$ cat src/rtl/sys_bus_pkg.sv
// Shared types and helpers for the system bus decoder: access sizes, FSM states,
// the alignment rule and the default ROM/RAM/MMIO address map.
package sys_bus_pkg;

  typedef enum logic [1:0] {
    SZ_BYTE = 2'd0,
    SZ_HALF = 2'd1,
    SZ_WORD = 2'd2
  } size_t;

  typedef enum logic [1:0] {
    IDLE   = 2'd0,
    ACCESS = 2'd1,
    RESP   = 2'd2
  } state_t;

  localparam logic [31:0] ROM_BASE  = 32'h0000_0000;
  localparam logic [31:0] ROM_MASK  = 32'hFFFF_0000;
  localparam logic [31:0] RAM_BASE  = 32'h1000_0000;
  localparam logic [31:0] RAM_MASK  = 32'hF000_0000;
  localparam logic [31:0] MMIO_BASE = 32'h8000_0000;
  localparam logic [31:0] MMIO_MASK = 32'hF000_0000;

  // Size code 3 is never legal; halves need addr[0]==0, words addr[1:0]==0.
  function automatic logic size_aligned(input logic [1:0] size, input logic [1:0] addr_lo);
    logic ok;
    case (size)
      SZ_BYTE: ok = 1'b1;
      SZ_HALF: ok = (addr_lo[0] == 1'b0);
      SZ_WORD: ok = (addr_lo == 2'b00);
      default: ok = 1'b0;
    endcase
    return ok;
  endfunction

endpackage

$ cat src/rtl/sys_bus_addr_decode.sv
// Combinational address-map decode: per-secondary match, lowest-index select
// and an overall hit flag.
module sys_bus_addr_decode
  import sys_bus_pkg::*;
#(
  parameter int WIDTH   = 32,
  parameter int NUM_SEC = 4,
  parameter int SW      = (NUM_SEC > 1) ? $clog2(NUM_SEC) : 1,
  parameter logic [NUM_SEC-1:0][WIDTH-1:0] BASE = '0,
  parameter logic [NUM_SEC-1:0][WIDTH-1:0] MASK = '0
) (
  input  logic [WIDTH-1:0] addr,
  output logic [SW-1:0]    sel,
  output logic             hit
);

  logic [NUM_SEC-1:0] match;

  always_comb begin
    match = '0;
    for (int i = 0; i < NUM_SEC; i++) begin
      match[i] = ((addr & MASK[i]) == BASE[i]);
    end
  end

  // Scan downwards so the lowest matching index is the last one written.
  always_comb begin
    sel = '0;
    for (int i = NUM_SEC - 1; i >= 0; i--) begin
      if (match[i]) sel = SW'(i);
    end
  end

  assign hit = |match;

endmodule

$ cat src/rtl/sys_bus_decoder.sv
// One-primary-to-N-secondary bus decoder with wait-state handshake, request
// legality checks and a per-access timeout watchdog.
module sys_bus_decoder
  import sys_bus_pkg::*;
#(
  parameter int WIDTH   = 32,
  parameter int NUM_SEC = 4,
  parameter logic [NUM_SEC-1:0][WIDTH-1:0] BASE = '0,
  parameter logic [NUM_SEC-1:0][WIDTH-1:0] MASK = '0,
  parameter int TIMEOUT = 16
) (
  input  logic                     clk,
  input  logic                     rst,
  input  logic                     p_wr,
  input  logic                     p_rd,
  input  logic [1:0]               p_size,
  input  logic [WIDTH-1:0]         p_addr,
  input  logic [WIDTH-1:0]         p_wdata,
  output logic [WIDTH-1:0]         p_rdata,
  output logic                     p_error,
  output logic                     p_ready,
  output logic [NUM_SEC-1:0]       s_wr,
  output logic [NUM_SEC-1:0]       s_rd,
  output logic [1:0]               s_size,
  output logic [WIDTH-1:0]         s_addr,
  output logic [WIDTH-1:0]         s_wdata,
  input  logic [NUM_SEC*WIDTH-1:0] s_rdata,
  input  logic [NUM_SEC-1:0]       s_error,
  input  logic [NUM_SEC-1:0]       s_ready
);

  localparam int SW = (NUM_SEC > 1) ? $clog2(NUM_SEC) : 1;
  localparam int CW = (TIMEOUT > 0) ? $clog2(TIMEOUT + 1) : 1;

  state_t            state;
  logic [CW-1:0]     cnt;
  logic [SW-1:0]     sel_q;
  logic              op_wr;

  logic [SW-1:0]      dec_sel;
  logic               dec_hit;
  logic               req;
  logic               illegal;
  logic [NUM_SEC-1:0] dec_onehot;
  logic               sec_ready;
  logic               sec_error;
  logic [WIDTH-1:0]   sec_rdata;
  logic               timed_out;

  sys_bus_addr_decode #(
    .WIDTH   (WIDTH),
    .NUM_SEC (NUM_SEC),
    .SW      (SW),
    .BASE    (BASE),
    .MASK    (MASK)
  ) u_decode (
    .addr (p_addr),
    .sel  (dec_sel),
    .hit  (dec_hit)
  );

  always_comb begin
    req        = p_rd | p_wr;
    illegal    = (p_rd & p_wr) | ~size_aligned(p_size, p_addr[1:0]) | ~dec_hit;
    dec_onehot = '0;
    dec_onehot[dec_sel] = 1'b1;
    sec_ready  = s_ready[sel_q];
    sec_error  = s_error[sel_q];
    sec_rdata  = s_rdata[int'(sel_q)*WIDTH +: WIDTH];
    timed_out  = (TIMEOUT != 0) && (cnt == CW'(TIMEOUT - 1));
  end

  always_ff @(posedge clk or posedge rst) begin
    if (rst) begin
      state   <= IDLE;
      cnt     <= '0;
      sel_q   <= '0;
      op_wr   <= 1'b0;
      p_rdata <= '0;
      p_error <= 1'b0;
      p_ready <= 1'b0;
      s_wr    <= '0;
      s_rd    <= '0;
      s_size  <= '0;
      s_addr  <= '0;
      s_wdata <= '0;
    end else begin
      case (state)
        IDLE: begin
          if (req) begin
            s_addr  <= p_addr;
            s_size  <= p_size;
            s_wdata <= p_wdata;
            op_wr   <= p_wr;
            sel_q   <= dec_sel;
            cnt     <= '0;
            if (illegal) begin
              p_ready <= 1'b1;
              p_error <= 1'b1;
              p_rdata <= '0;
              state   <= RESP;
            end else begin
              s_rd  <= p_wr ? '0 : dec_onehot;
              s_wr  <= p_wr ? dec_onehot : '0;
              state <= ACCESS;
            end
          end
        end
        ACCESS: begin
          // A ready arriving in the timeout cycle still completes normally.
          if (sec_ready) begin
            p_ready <= 1'b1;
            p_error <= sec_error;
            p_rdata <= op_wr ? '0 : sec_rdata;
            s_rd    <= '0;
            s_wr    <= '0;
            cnt     <= '0;
            state   <= RESP;
          end else if (timed_out) begin
            p_ready <= 1'b1;
            p_error <= 1'b1;
            p_rdata <= '0;
            s_rd    <= '0;
            s_wr    <= '0;
            cnt     <= '0;
            state   <= RESP;
          end else begin
            cnt <= cnt + 1'b1;
          end
        end
        RESP: begin
          p_ready <= 1'b0;
          cnt     <= '0;
          state   <= IDLE;
        end
        default: begin
          p_ready <= 1'b0;
          s_rd    <= '0;
          s_wr    <= '0;
          cnt     <= '0;
          state   <= IDLE;
        end
      endcase
    end
  end

endmodule

$ cat config.mk
export PLATFORM = asap7
export DESIGN_NAME = sys_bus_decoder
export DESIGN_NICKNAME = d
export VERILOG_FILES = /design/src/rtl/sys_bus_pkg.sv /design/src/rtl/sys_bus_addr_decode.sv /design/src/rtl/sys_bus_decoder.sv
export SDC_FILE = /design/constraint.sdc
export NUM_CORES = 1
export LEC_CHECK = 0
export ABC_AREA = 1
export BUFFER_PORTS_ARGS = -buffer_cell BUFx2_ASAP7_75t_R
export CAP_MARGIN = 20
export CORE_MARGIN = 2
export CORE_UTILIZATION = 40
export CORNER = TC
export DETAILED_ROUTE_END_ITERATION = 10
export PLACE_DENSITY_LB_ADDON = 0.15
export REMOVE_ABC_BUFFERS = 1
export SLEW_MARGIN = 20
export SYNTH_ARGS = -nofsm -noshare
export SYNTH_HDL_FRONTEND = slang
export SYNTH_SLANG_ARGS = --single-unit
$ cat constraint.sdc
# times in ps, capacitances in fF
create_clock -name clk -period 500 [get_ports clk]
set_input_delay 0 -clock clk [delete_from_list [all_inputs] [get_ports clk]]
set_output_delay 0 -clock clk [all_outputs]
set_load 10 [all_outputs]
* After elaboration in Yosys (flattened, before gate mapping)
Cells that the tools add are included.
** Storage, ports and cells
- Output and inout bits :: 108
- Bits in registers :: 116
- Logic and storage cells :: 69
- Input bits :: 206
** Cells by class
- Bitwise logic cells :: 6
- Eq/ne operators :: 9
- Reductions and logical operators :: 9
- Add/sub/neg operators :: 1
- Multiplexer cells :: 33
** Operators with widths (count)
- $mux 32 :: 5
- $pmux 32 s2 :: 1
- $mux 4 :: 6
- $pmux 4 s3 :: 2
- $mux 5 :: 3
- $pmux 5 s2 :: 1
- $mux 2 :: 4
- $reduce_and 4->1 :: 2
- $mux 1 :: 7
- $logic_not 2->1 :: 3
- $ne 2x2->1 const B :: 3
- $add 5x1->5 const B :: 1
- $eq 5x4->1 const B :: 1
- $eq 2x1->1 const B :: 2
- $eq 2x2->1 const B :: 2
- $pmux 1 s2 :: 2
- $pmux 2 s2 :: 1
- $reduce_and 2->1 :: 2
- $ne 3x3->1 const B :: 1
- $not 1->1 :: 3
- $pmux 1 s3 :: 1
- $reduce_and 3->1 :: 1
- $or 1x1->1 :: 2
- $reduce_bool 2->1 :: 1
- $and 1x1->1 :: 1

* Logic depth before layout (Yosys ltp)
Gate-level depths: netlist of run 1.
- Word-level depth :: 7
- Depth in mapped cells :: 10
- Depth with buffers taken out :: 8

* Modules after synthesis
From an unflattened synthesis of run 1, not the netlist that was laid out.
** Unflattened totals
- Cells, all modules :: 753
- Area, all modules :: 102.337 um2
** By module, submodules not included
- sys_bus_decoder :: area each 102.031 um2, cells each 748, instances 1, sequential area each 44.731 um2
- sys_bus_addr_decode :: area each 0.306 um2, cells each 5, instances 1, sequential area each 0.000 um2

* Worst setup path after synthesis of run 1
Ideal clock, no wire load.
- Path kind :: flip-flop to flip-flop
- Start point :: register state[0]
- End point :: register s_addr[20]
- Stages on the path, launching flop included :: 7
- Buffers on the path :: 3
- Setup slack :: 210.9 ps
- Library setup time :: 19.2 ps
- Arrival time :: 269.9 ps
- Required time :: 480.8 ps
- Clock period less this slack :: 289.1 ps
- Cell sequence :: DFFASRHQNx1 > OA211x2 > BUFx2 > BUFx2 > BUFx2 > NOR2x1 > AO21x1
** Between the ends
- Word-level cells in the longest chain between the ends :: 2
** Ends and longest elaborated chain
- start: declaration :: line sys_bus_decoder.sv:35 : state_t state;
- start signal: assignment :: line sys_bus_decoder.sv:75 : state <= IDLE;
- start signal: assignment :: line sys_bus_decoder.sv:101 : state <= RESP;
- start signal: assignment :: line sys_bus_decoder.sv:105 : state <= ACCESS;
- $logic_not 2->1 :: line sys_bus_decoder.sv:88 : case (state)
- $reduce_and 2->1 (no source line)
- end signal: assignment :: line sys_bus_decoder.sv:91 : s_addr <= p_addr;
- end: declaration :: line sys_bus_decoder.sv:25 : output logic [WIDTH-1:0] s_addr,
Every way passes these cells.
A chain may end at the register's enable or synchronous reset.

* Final worst setup path of run 1
- Start point :: register state[1]
- End point :: register p_rdata[30]
** Between the ends
- Word-level cells in the longest chain between the ends :: 3
- Elaborated cells on any way between the ends :: 8
- Those cells by class :: eq/ne: 4; mux: 1; reduce/logical: 3
** Ends and longest elaborated chain
- $eq 2x1->1 or $logic_not 2->1 (tied branches) :: line sys_bus_decoder.sv:88
- $ne 3x3->1 (no source line), or another cell as far along
- $reduce_and 4->1 (no source line)
- end signal: assignment :: line sys_bus_decoder.sv:114 : p_rdata <= op_wr ? '0 : sec_rdata;
- end: declaration :: line sys_bus_decoder.sv:19 : output logic [WIDTH-1:0] p_rdata,
Several ways; a longest one is shown, not always the timed one.

==> impl_metrics.py, run 1 <==
metrics = {
    "place": {
        "place.gp.congestion": 0.556,
        "dpl.hpwl_um": 1430,
        "port-buffer-count": 205,
        "place_inst": 928,
    },
    "global_routing": {
        "m3_usage": 0.138,
        "grt_overflow": 0,
        "grtUsageTotal": 0.0774,
        "m2_usage": 0.156,
        "grt_pass1_wl_um": 3200,
        "grt_pass1_vias": 6127,
        "grt_max_degree": 58,
        "grt_use_m4": 0.0564,
        "top_usage_layer": "M2",
    },
    "timing": {
        "final.min_clock_period_ps": 398,
        "setup_viol": 0,
        "timing.hold.ws_ps": 0.392,
        "finalCritPeriodShare": 0.797,
        "slew_violations": 0,
        "tightest_slew_ps": 230,
        "relSlewSlack": 0.281,
        "max_freq_mhz": 2510,
        "hold_viol_final": 0,
        "tns_ps": 0,
        "rsz0062_at_grt": "no",
        "skew_ps": 4.62,
    },
    "die": {
        "fp-row-count": 50,
        "die_x_um": 17.7,
        "die-area_um2": 313,
        "core-area_um2": 184,
        "die_h_um": 17.7,
        "initial_core_util": 0.408,
        "io_pins": 314,
    },
    "layout": {
        "antennaDiodeCount": 0,
        "final_util": 0.676,
        "layout-drive-gt1-share": 0.500,
        "fin_nets": 1417,
        "synthToLayoutAreaGrowth_pct": 65.8,
        "final_cells": 1316,
        "fillers": 887,
    },
    "clock_network": {
        "cts.clk_slew.worst_paths_ps": 30,
        "root_buffer": "BUFx4",
        "clock-sinks": 110,
        "clk-insertion-delay-late_ps": 67,
        "h-tree-depth": 3,
        "cts_buffer_depth": 2,
        "cts_tree": "built",
        "cts_made_buffers": 9,
        "cts-resized-gates": 0,
    },
    "setup_path": {
        "criticalPathCategory": "reg -> reg",
        "worst_path_largest_cell_delay_ps": 98,
        "critical_path.endpoint_type": "flop",
        "cpMaxStageDelayCell": "DFFASRHQNx1",
        "required_ps": 560,
        "cp_max_fo": 33,
        "crit_buf_inv": 3,
        "cp.arrival_ps": 458,
        "startpoint_type": "flop",
        "crit_chain": "INVx4 > NOR2x2 > INVx4 > NOR2x2 > AOI21x1 > INVx4 > NOR2x2 > OAI21x1",
        "path_delay_family": "simple AND/OR/NAND/NOR gates",
    },
    "synthesis": {
        "ys_ff_latch": 110,
        "postSynthAreaPerCell_um2": 0.140,
        "synth_area_um2": 74.9,
        "ys_types": 22,
        "syn_inst": 536,
        "synth-seq-area-share": 0.557,
        "yosys_warnings": 1,
    },
    "pwr": {
        "power_mw": 1.69,
        "p_leak_nw": 86.7,
        "vdd_ir_drop_max_uv": 4230,
        "power_density_nw_per_um2": 13600,
    },
    "routing": {
        "wl_per_cell_um": 1.73,
        "drtPass1Iterations": 4,
        "wl_um": 2280,
        "viasPerCell": 5.51,
        "drtIter0Drc": 120,
        "vias": 7250,
        "post-route-drc-count": 0,
        "ant_nets": 0,
    },
    "run_status": {
        "status": "completed",
    },
    "hold_path": {
        "min_path_type": "in -> async",
    },
    "job": {
        "drv_cap": 0,
    },
}
## where the power goes
part / switching (mW) / internal, mW / total, mW
Combinational: 0.713 / 0.362 / 1.08
Clock: 0.0868 / 0.0494 / 0.136
Sequential: 0.0882 / 0.389 / 0.477
## path summary, 6_finish.rpt
kind | slack (ps) | cells after the start | endpoint | from
setup / recovery | 102 | 8 | p_rdata[30] | state[1]
hold / removal | 0.4 | 5 | s_wdata[6] | rst
setup reg to reg | 102 | 8 | p_rdata[30] | state[1]
hold reg to reg | 54 | 1 | p_rdata[17] | p_rdata[17]
max in group asynchronous | 365 | 6 | s_wdata[19] | rst
min in group clk | 4 | 5 | s_wdata[28] | p_wdata[28]
## through the flow
stage,cell area [µm²],setup WS (ps)
finish,124,102
global route,124,89.2
CTS,111,108
detailed placement,95.5,113
global placement,95.5,120
floorplan,77.0,80.8
## repair_timing
| action | CTS | global route |
|---|---|---|
| endpoints found under the setup margin | 0 | 0 |
| endpoints found under the hold margin | 165 | 161 |
| hold buffers | 192 | 180 |
| setup buffers | 0 | 0 |
## worst reg2reg max path, delay by kind of cell (launching register included)
kind	cells	stage delay (ps)
AO/OA/AOI/OAI	2	87
buffers and inverters	3	82
flip-flops	1	98
AND/OR/NAND/NOR	3	125
## Yosys cell counts
cell type    count  area share
NOR2x1          74       0.086
NOR2x2           3      0.0058
BUFx12f          3       0.011
TIELOx1          1     0.00058
NOR3x2           1      0.0039
XOR2x2           1      0.0021
BUFx6f           1      0.0019
DFFASRHQNx1    110        0.56
OR3x1           32       0.037
BUFx2           27       0.026
INVx4            3      0.0035
AOI21x1          3      0.0047
TIEHIx1          1     0.00058
AO32x1           3      0.0047
OA211x2          1      0.0016
NAND2x2          1      0.0019
OAI21x1         40       0.062
NAND3x1          4      0.0086
AO21x1          70       0.082
NAND2x1          8      0.0093
INVx1          145       0.085
AND3x1           4      0.0047
## metal layers
| metal | part of all wire | wire [µm] |
|---|---|---|
| M7 | 0 | 0 |
| M6 | 0 | 0 |
| M5 | 0.050 | 115 |
| M4 | 0.14 | 320 |
| M3 | 0.47 | 1070 |
| M2 | 0.34 | 775 |
## area by class of cell
class / instances / area (µm²) / area share
well taps: 100 / 2.92 / 0.0235
multi-input cells: 245 / 23.6 / 0.190
clock inverters: 4 / 0.365 / 0.00293
flip-flops and latches: 110 / 41.7 / 0.336
clock buffers: 12 / 1.27 / 0.0102
inverters: 148 / 6.63 / 0.0534
tie cells: 116 / 5.07 / 0.0408
repair buffers: 581 / 42.6 / 0.343
## state kept, by name, indices dropped and copies added, names as in the netlist
signal   count
p_rdata     32
s_addr      32
s_wdata     32
cnt          5
s_size       2
state        2
op_wr        1
p_error      1
p_ready      1
s_rd         1
s_wr         1
## cells in the final DEF, fill, tap and decap left out, types with 4 or more instances in the layout
cell,n
NOR2x1,74
INVx1,144
BUFx4,9
NAND2x1,8
OR3x1,32
AND3x1,4
BUFx6f,4
DFFASRHQNx1,110
TIELOx1,6
TIEHIx1,110
AO21x1,70
NAND3x1,4
OAI21x1,40
BUFx2,579
## cells by family (layout without fill, tap and decap cells)
group                  Yosys count  after routing  share of synthesized area
XOR/XNOR                         1              1                    0.00214
AND/OR/NAND/NOR                127            127                      0.158
flip-flops                     110            110                      0.557
buffers and inverters          179            745                      0.127
AO/OA/AOI/OAI                  117            117                      0.155
other                            2            116                    0.00117
(Power assumes the default switching activity.)
==> run 2, diff against run 1 <==
==> constraint.sdc (replaced) <==
# times in ps, capacitances in fF
create_clock -name clk -period 340 [get_ports clk]
set_input_delay 0 -clock clk [delete_from_list [all_inputs] [get_ports clk]]
set_output_delay 0 -clock clk [all_outputs]
set_load 10 [all_outputs]
==> run 2 against run 1 <==
  * Non-clock buffer count up 4
  * Final cell count up 0.30%
  * Global-route usage about the same
  * Register-to-register slack worse by 86 ps
  * Clock-buffer cell count up 1
  * Critical endpoint is now s_wdata[20]
  * Largest cell class unchanged
==> impl_metrics.py, run 2 (synthesized netlist as in run 1, its figures left out) <==
metrics = {
    "run_status": {
        "status": "completed",
    },
    "layout": {
        "fin_nets": 1421,
        "multi_input_area_um2": 23.6,
        "reg.largest.list": "p_rdata (32), s_addr (32), s_wdata (32)",
        "synthToLayoutAreaGrowth_pct": 66.6,
        "final_cell_mix": "BUFx2, INVx1, DFFASRHQNx1, TIEHIx1, NOR2x1",
        "antennaDiodeCount": 0,
        "layout_commonest_cell": "BUFx2",
        "regArea_um2": 41.7,
        "layout-drive-gt1-share": 0.502,
        "fillers": 884,
    },
    "clock_network": {
        "clock-sinks": 110,
        "cts-resized-gates": 0,
        "postCtsSetupRepairBufs": 0,
        "h-tree-depth": 3,
        "cts_made_buffers": 9,
        "clk-insertion-delay-late_ps": 67,
        "cts_buffer_depth": 2,
        "root_buffer": "BUFx4",
        "postCtsHoldBufs": 192,
        "cts.clk_slew.worst_paths_ps": 32,
        "cts_tree": "built",
    },
    "timing": {
        "relSlewSlack": 0.291,
        "final.min_clock_period_ps": 324,
        "timing.hold.ws_ps": 0.0634,
        "tns_ps": 0,
        "finalCritPeriodShare": 0.954,
        "setup_viol": 0,
        "max_freq_mhz": 3080,
        "slew_violations": 0,
        "rsz0062_at_grt": "no",
        "hold_viol_final": 0,
        "tightest_slew_ps": 227,
        "skew_ps": 4.70,
    },
    "die": {
        "core-area_um2": 184,
        "die_h_um": 17.7,
        "die-area_um2": 313,
        "io_pins": 314,
        "initial_core_util": 0.408,
        "die_x_um": 17.7,
        "fp-row-count": 50,
    },
    "routing": {
        "drtIter0Drc": 119,
        "vias": 7287,
        "post-route-drc-count": 0,
        "drtPass1Iterations": 4,
        "wl_um": 2290,
        "viasPerCell": 5.52,
        "wl_per_cell_um": 1.73,
        "ant_nets": 0,
    },
    "pwr": {
        "swShare": 0.520,
        "vdd_ir_drop_max_uv": 5370,
        "power_mw": 2.51,
        "power_frac_seq": 0.280,
        "power_density_nw_per_um2": 20100,
        "clock_power_share": 0.088,
        "p_sw_mw": 1.30,
        "comb_power_share": 0.633,
        "p_int_mw": 1.20,
        "p_leak_nw": 87.8,
    },
    "global_routing": {
        "grt_max_degree": 62,
        "grt_pass1_vias": 6190,
        "grt_pass1_wl_um": 3170,
        "grtUsageTotal": 0.0770,
        "grt_overflow": 0,
    },
    "hold_path": {
        "min_path_type": "in -> async",
    },
    "job": {
        "drv_cap": 0,
    },
    "setup_path": {
        "startpoint_type": "flop",
        "cp_max_fo": 61,
        "cp.arrival_ps": 376,
        "worstReg2RegStart": "state[1]",
        "critical_path.endpoint_type": "flop",
        "criticalPathCategory": "reg -> reg",
        "required_ps": 392,
        "crit_start": "state[1]",
    },
    "place": {
        "place.gp.congestion": 0.561,
        "dpl.hpwl_um": 1460,
        "port-buffer-count": 205,
    },
}
-- run 2: cell count changes in the layout (fill, tap and decap cells not counted), sizes merged --
cell  previous run  this run
BUF            593       598
INV            152       151
-- run 2: power by group through the flow --
stage | registers, mW | clock network, mW | logic [mW]
global route | 0.710 | 0.233 | 1.64
detailed placement | 0.709 | 0 | 1.36
floorplan | 0.697 | 0 | 1.09
global placement | 0.706 | 0 | 1.35
CTS | 0.698 | 0.221 | 1.54
finish | 0.701 | 0.220 | 1.59
-- run 2: critical path, cell delays in order, from the launching register on --
cell	delay, ps
DFFASRHQNx1	97
OA211x2	76
BUFx10	43
NOR2x1	24
AO21x1	22
BUFx2	19
-- run 2: worst paths after layout --
kind                          endpoint  slack, ps  depth (start not counted)
hold / removal              s_addr[30]       0.06                          4
hold reg to reg            p_rdata[28]         54                          1
min in group clk            s_addr[31]          4                          5
max in group asynchronous  s_wdata[28]        214                          5
setup / recovery           s_wdata[20]         16                          5
setup reg to reg           s_wdata[20]         16                          5
-- run 2: cell type report --
| class | count | share of cell area |
|---|---|---|
| Tap cell | 100 | 0.0234 |
| Multi-Input combinational cell | 245 | 0.189 |
| Inverter | 148 | 0.0532 |
| Clock inverter | 3 | 0.00234 |
| Sequential cell | 110 | 0.334 |
| Clock buffer | 13 | 0.0126 |
| Tie cell | 116 | 0.0407 |
| Timing Repair Buffer | 585 | 0.345 |
-- run 2: per-stage QoR --
step / setup WS, ps / cell area [µm²] / utilization / std cells
5_1_grt: 13.6 / 125 / 0.679 / 1320
2_1_floorplan: -79.2 / 77.0 / - / 619
6_report: 15.5 / 125 / 0.679 / 1320
3_5_place_dp: 25.9 / 95.9 / 0.522 / 933
4_1_cts: 24.5 / 112 / 0.608 / 1141
3_3_place_gp: 30.7 / 95.9 / 0.522 / 933
-- run 2: routing by layer --
metal  up-vias  track usage  share of wire  wire length (µm)
M4         120       0.0432           0.14               318
M2        3793        0.161           0.33               752
M3         536        0.145           0.48              1100
M1        2836            -              -                 -
M5           2       0.0305          0.053               122
M7           -            0              0                 0
M6           0            0              0                 0
==> run 3, diff against run 2 <==
--- a/config.mk
+++ b/config.mk
@@ -5,7 +5,6 @@
 export SDC_FILE = /design/constraint.sdc
 export NUM_CORES = 1
 export LEC_CHECK = 0
-export ABC_AREA = 1
 export BUFFER_PORTS_ARGS = -buffer_cell BUFx2_ASAP7_75t_R
 export CAP_MARGIN = 20
 export CORE_MARGIN = 2
@@ -18,3 +17,4 @@
 export SYNTH_ARGS = -nofsm -noshare
 export SYNTH_HDL_FRONTEND = slang
 export SYNTH_SLANG_ARGS = --single-unit
+export TNS_END_PERCENT = 50
==> run 3 against run 2 <==
  * Critical path type unchanged
  * Clock skew grew 0.32 ps
  * Worst setup slack gained 5.8 ps
  * Via count shrank 0.45%
  * Critical endpoint is now p_rdata[17]
  * Sequential share of layout area grew 0.64 points
  * Combinational power is essentially flat
  * Fmax grew 1.8%
  * Area after synthesis shrank 5.6%
  * Synthesized cell count shrank 13%
==> impl_metrics.py, run 3 <==
metrics = {
    "synthesis": {
        "yosysTopAreaCell": "DFFASRHQNx1",
        "synth_top_area_frac": 0.590,
        "synth-seq-area-share": 0.590,
        "syn_inst": 467,
        "yosys_warnings": 1,
        "synth_ff_type": "DFFASRHQNx1",
        "synth_most_common_cell": "INVx1",
        "synthArstFlopShare": 1.00,
        "ys_ff_latch": 110,
        "postSynthAreaPerCell_um2": 0.151,
        "ys_types": 29,
        "yosys-top-cells-area": "DFFASRHQNx1, OA21x2, NAND2x1, INVx1, AO32x1",
        "netlist_top_cells_count": "INVx1, DFFASRHQNx1, OA21x2",
        "synth_area_um2": 70.7,
    },
    "pwr": {
        "comb_power_share": 0.640,
        "power_frac_seq": 0.276,
        "vdd_ir_drop_max_uv": 5680,
        "p_int_mw": 1.25,
        "p_leak_nw": 89.9,
        "clock_power_share": 0.084,
        "power_mw": 2.47,
        "swShare": 0.494,
        "p_sw_mw": 1.22,
        "power_density_nw_per_um2": 20100,
    },
    "place": {
        "post_dp_cell_area_um2": 92.2,
        "place_inst": 862,
        "dpl.hpwl_um": 1430,
        "port-buffer-count": 205,
        "place.gp.congestion": 0.547,
    },
    "setup_path": {
        "worst_path_largest_cell_delay_ps": 90,
        "cp.arrival_ps": 382,
        "critical_path.endpoint_type": "flop",
        "startpoint_type": "flop",
        "cpMaxStageDelayCell": "OR5x1",
        "crit_chain": "AND2x2 > AND2x2 > OR5x1 > AO32x1 > BUFx2",
        "path_delay_family": "simple AND/OR/NAND/NOR gates",
        "r2r_setup_slack_ps": 21,
        "path_common_cell": "AND2x2",
        "required_ps": 404,
        "criticalPathCategory": "reg -> reg",
        "r2r-end": "p_rdata[17]",
        "cp_max_fo": 17,
        "crit_buf_inv": 1,
        "r2r_cells": 5,
        "worstReg2RegStart": "state[0]",
    },
    "routing": {
        "drtPass1Iterations": 4,
        "vias": 7254,
        "ant_nets": 0,
        "viasPerCell": 5.72,
        "wl_per_cell_um": 1.82,
        "drtIter0Drc": 127,
        "wl_um": 2310,
        "post-route-drc-count": 0,
    },
    "timing": {
        "relSlewSlack": 0.486,
        "setup_viol": 0,
        "slew_violations": 0,
        "finalCritPeriodShare": 0.937,
        "rsz0062_at_grt": "no",
        "tightest_slew_ps": 164,
        "final.min_clock_period_ps": 319,
        "hold_viol_final": 0,
        "skew_ps": 5.03,
        "max_freq_mhz": 3140,
    },
    "layout": {
        "reg.largest.list": "p_rdata (32), s_addr (32), s_wdata (32)",
        "design_area_um2": 122,
        "synthToLayoutAreaGrowth_pct": 73.2,
        "final_cell_mix": "BUFx2, INVx1, DFFASRHQNx1, TIEHIx1, OA21x2",
        "final_cells": 1269,
        "layout_commonest_cell": "BUFx2",
        "layout-drive-gt1-share": 0.602,
        "fillers": 786,
        "antennaDiodeCount": 0,
        "fin_nets": 1374,
    },
    "global_routing": {
        "grtUsageTotal": 0.0779,
        "grt_max_degree": 55,
        "grt_overflow": 0,
        "grt_pass1_wl_um": 3020,
        "grt_pass1_vias": 5952,
    },
    "clock_network": {
        "cts_made_buffers": 9,
        "h-tree-depth": 3,
        "clk-insertion-delay-late_ps": 67,
        "root_buffer": "BUFx4",
        "cts_buffer_depth": 2,
        "clock-sinks": 110,
        "cts-resized-gates": 0,
        "cts.clk_slew.worst_paths_ps": 33,
        "cts_tree": "built",
        "postCtsSetupRepairBufs": 0,
    },
    "run_status": {
        "status": "completed",
    },
    "die": {
        "core-area_um2": 171,
        "die_h_um": 17.3,
        "die-area_um2": 299,
        "initial_core_util": 0.412,
        "fp-row-count": 48,
        "die_x_um": 17.3,
        "io_pins": 314,
    },
    "hold_path": {
        "whs_path_depth": 5,
        "min_path_type": "in -> reg",
        "worstHoldStart": "p_addr[1]",
        "min_to": "s_addr[1]",
    },
    "job": {
        "drv_cap": 0,
    },
}
run 3: per-stage QoR:
stage	hold WS [ps]	setup TNS [ps]	util	setup WS, ps
floorplan	4.39	-5845	-	-88.6
global placement	23.0	0	0.538	32.0
detailed placement	23.1	0	0.538	30.0
CTS	-50.9	0	0.623	9.15
global route	-1.77	0	0.714	13.4
finish	1.76	0	0.714	21.4
run 3: what timing repair did:
| item | 4_1_cts | 5_1_grt |
|---|---|---|
| setup endpoints to repair | 0 | 14 |
| hold buffers | 178 | 212 |
| endpoints found under the hold margin | 158 | 151 |
run 3: logic make-up (layout without fill, tap and decap cells):
logic type,Yosys count,count (layout),synth area share
AOI/OAI and AO/OA,121,121,0.187
xor gates and xnor gates,2,2,0.00454
DFF,110,110,0.590
and+or+nand+nor,88,89,0.110
buffers and inverters,144,735,0.107
other,2,116,0.00124
run 3: worst max-delay path by stage:
stage | start | to | depth (start not counted)
2_1_floorplan | state[1] | s_addr[0] | 3
3_3_place_gp | cnt[2] | p_rdata[3] | 4
3_5_place_dp | cnt[2] | p_rdata[3] | 4
4_1_cts | cnt[2] | p_rdata[19] | 5
5_1_grt | state[0] | p_rdata[5] | 5
6_report | state[0] | p_rdata[17] | 5
run 3: per-layer routing:
layer	wire length, µm	GRT usage	up-vias	part of all wire
M4	285	0.0334	153	0.12
M3	1170	0.158	579	0.50
M1	-	-	2765	-
M2	699	0.150	3757	0.30
M5	164	0.0412	0	0.071
M7	0	0	-	0
M6	0	0	0	0
run 3: tightest hold or removal path, cell delays in order:
cell and delay (ps):
BUFx2 15, BUFx2 19, BUFx2 18, OA21x2 22
BUFx2 17
run 3: area by class of cell:
type	instances	area, µm²	area share
Timing Repair Buffer	607	44.8	0.366
Sequential cell	110	41.7	0.341
Multi-Input combinational cell	212	21.5	0.175
Tie cell	116	5.07	0.0414
Inverter	112	4.93	0.0402
Tap cell	96	2.80	0.0229
Clock buffer	12	1.37	0.0112
Clock inverter	4	0.350	0.00286
run 3: power by group through the flow:
stage / combinational [mW] / clock (mW) / sequential [mW]
finish: 1.58 / 0.208 / 0.680
global route: 1.63 / 0.219 / 0.689
CTS: 1.46 / 0.210 / 0.679
detailed placement: 1.33 / 0 / 0.690
global placement: 1.32 / 0 / 0.688
floorplan: 1.04 / 0 / 0.695
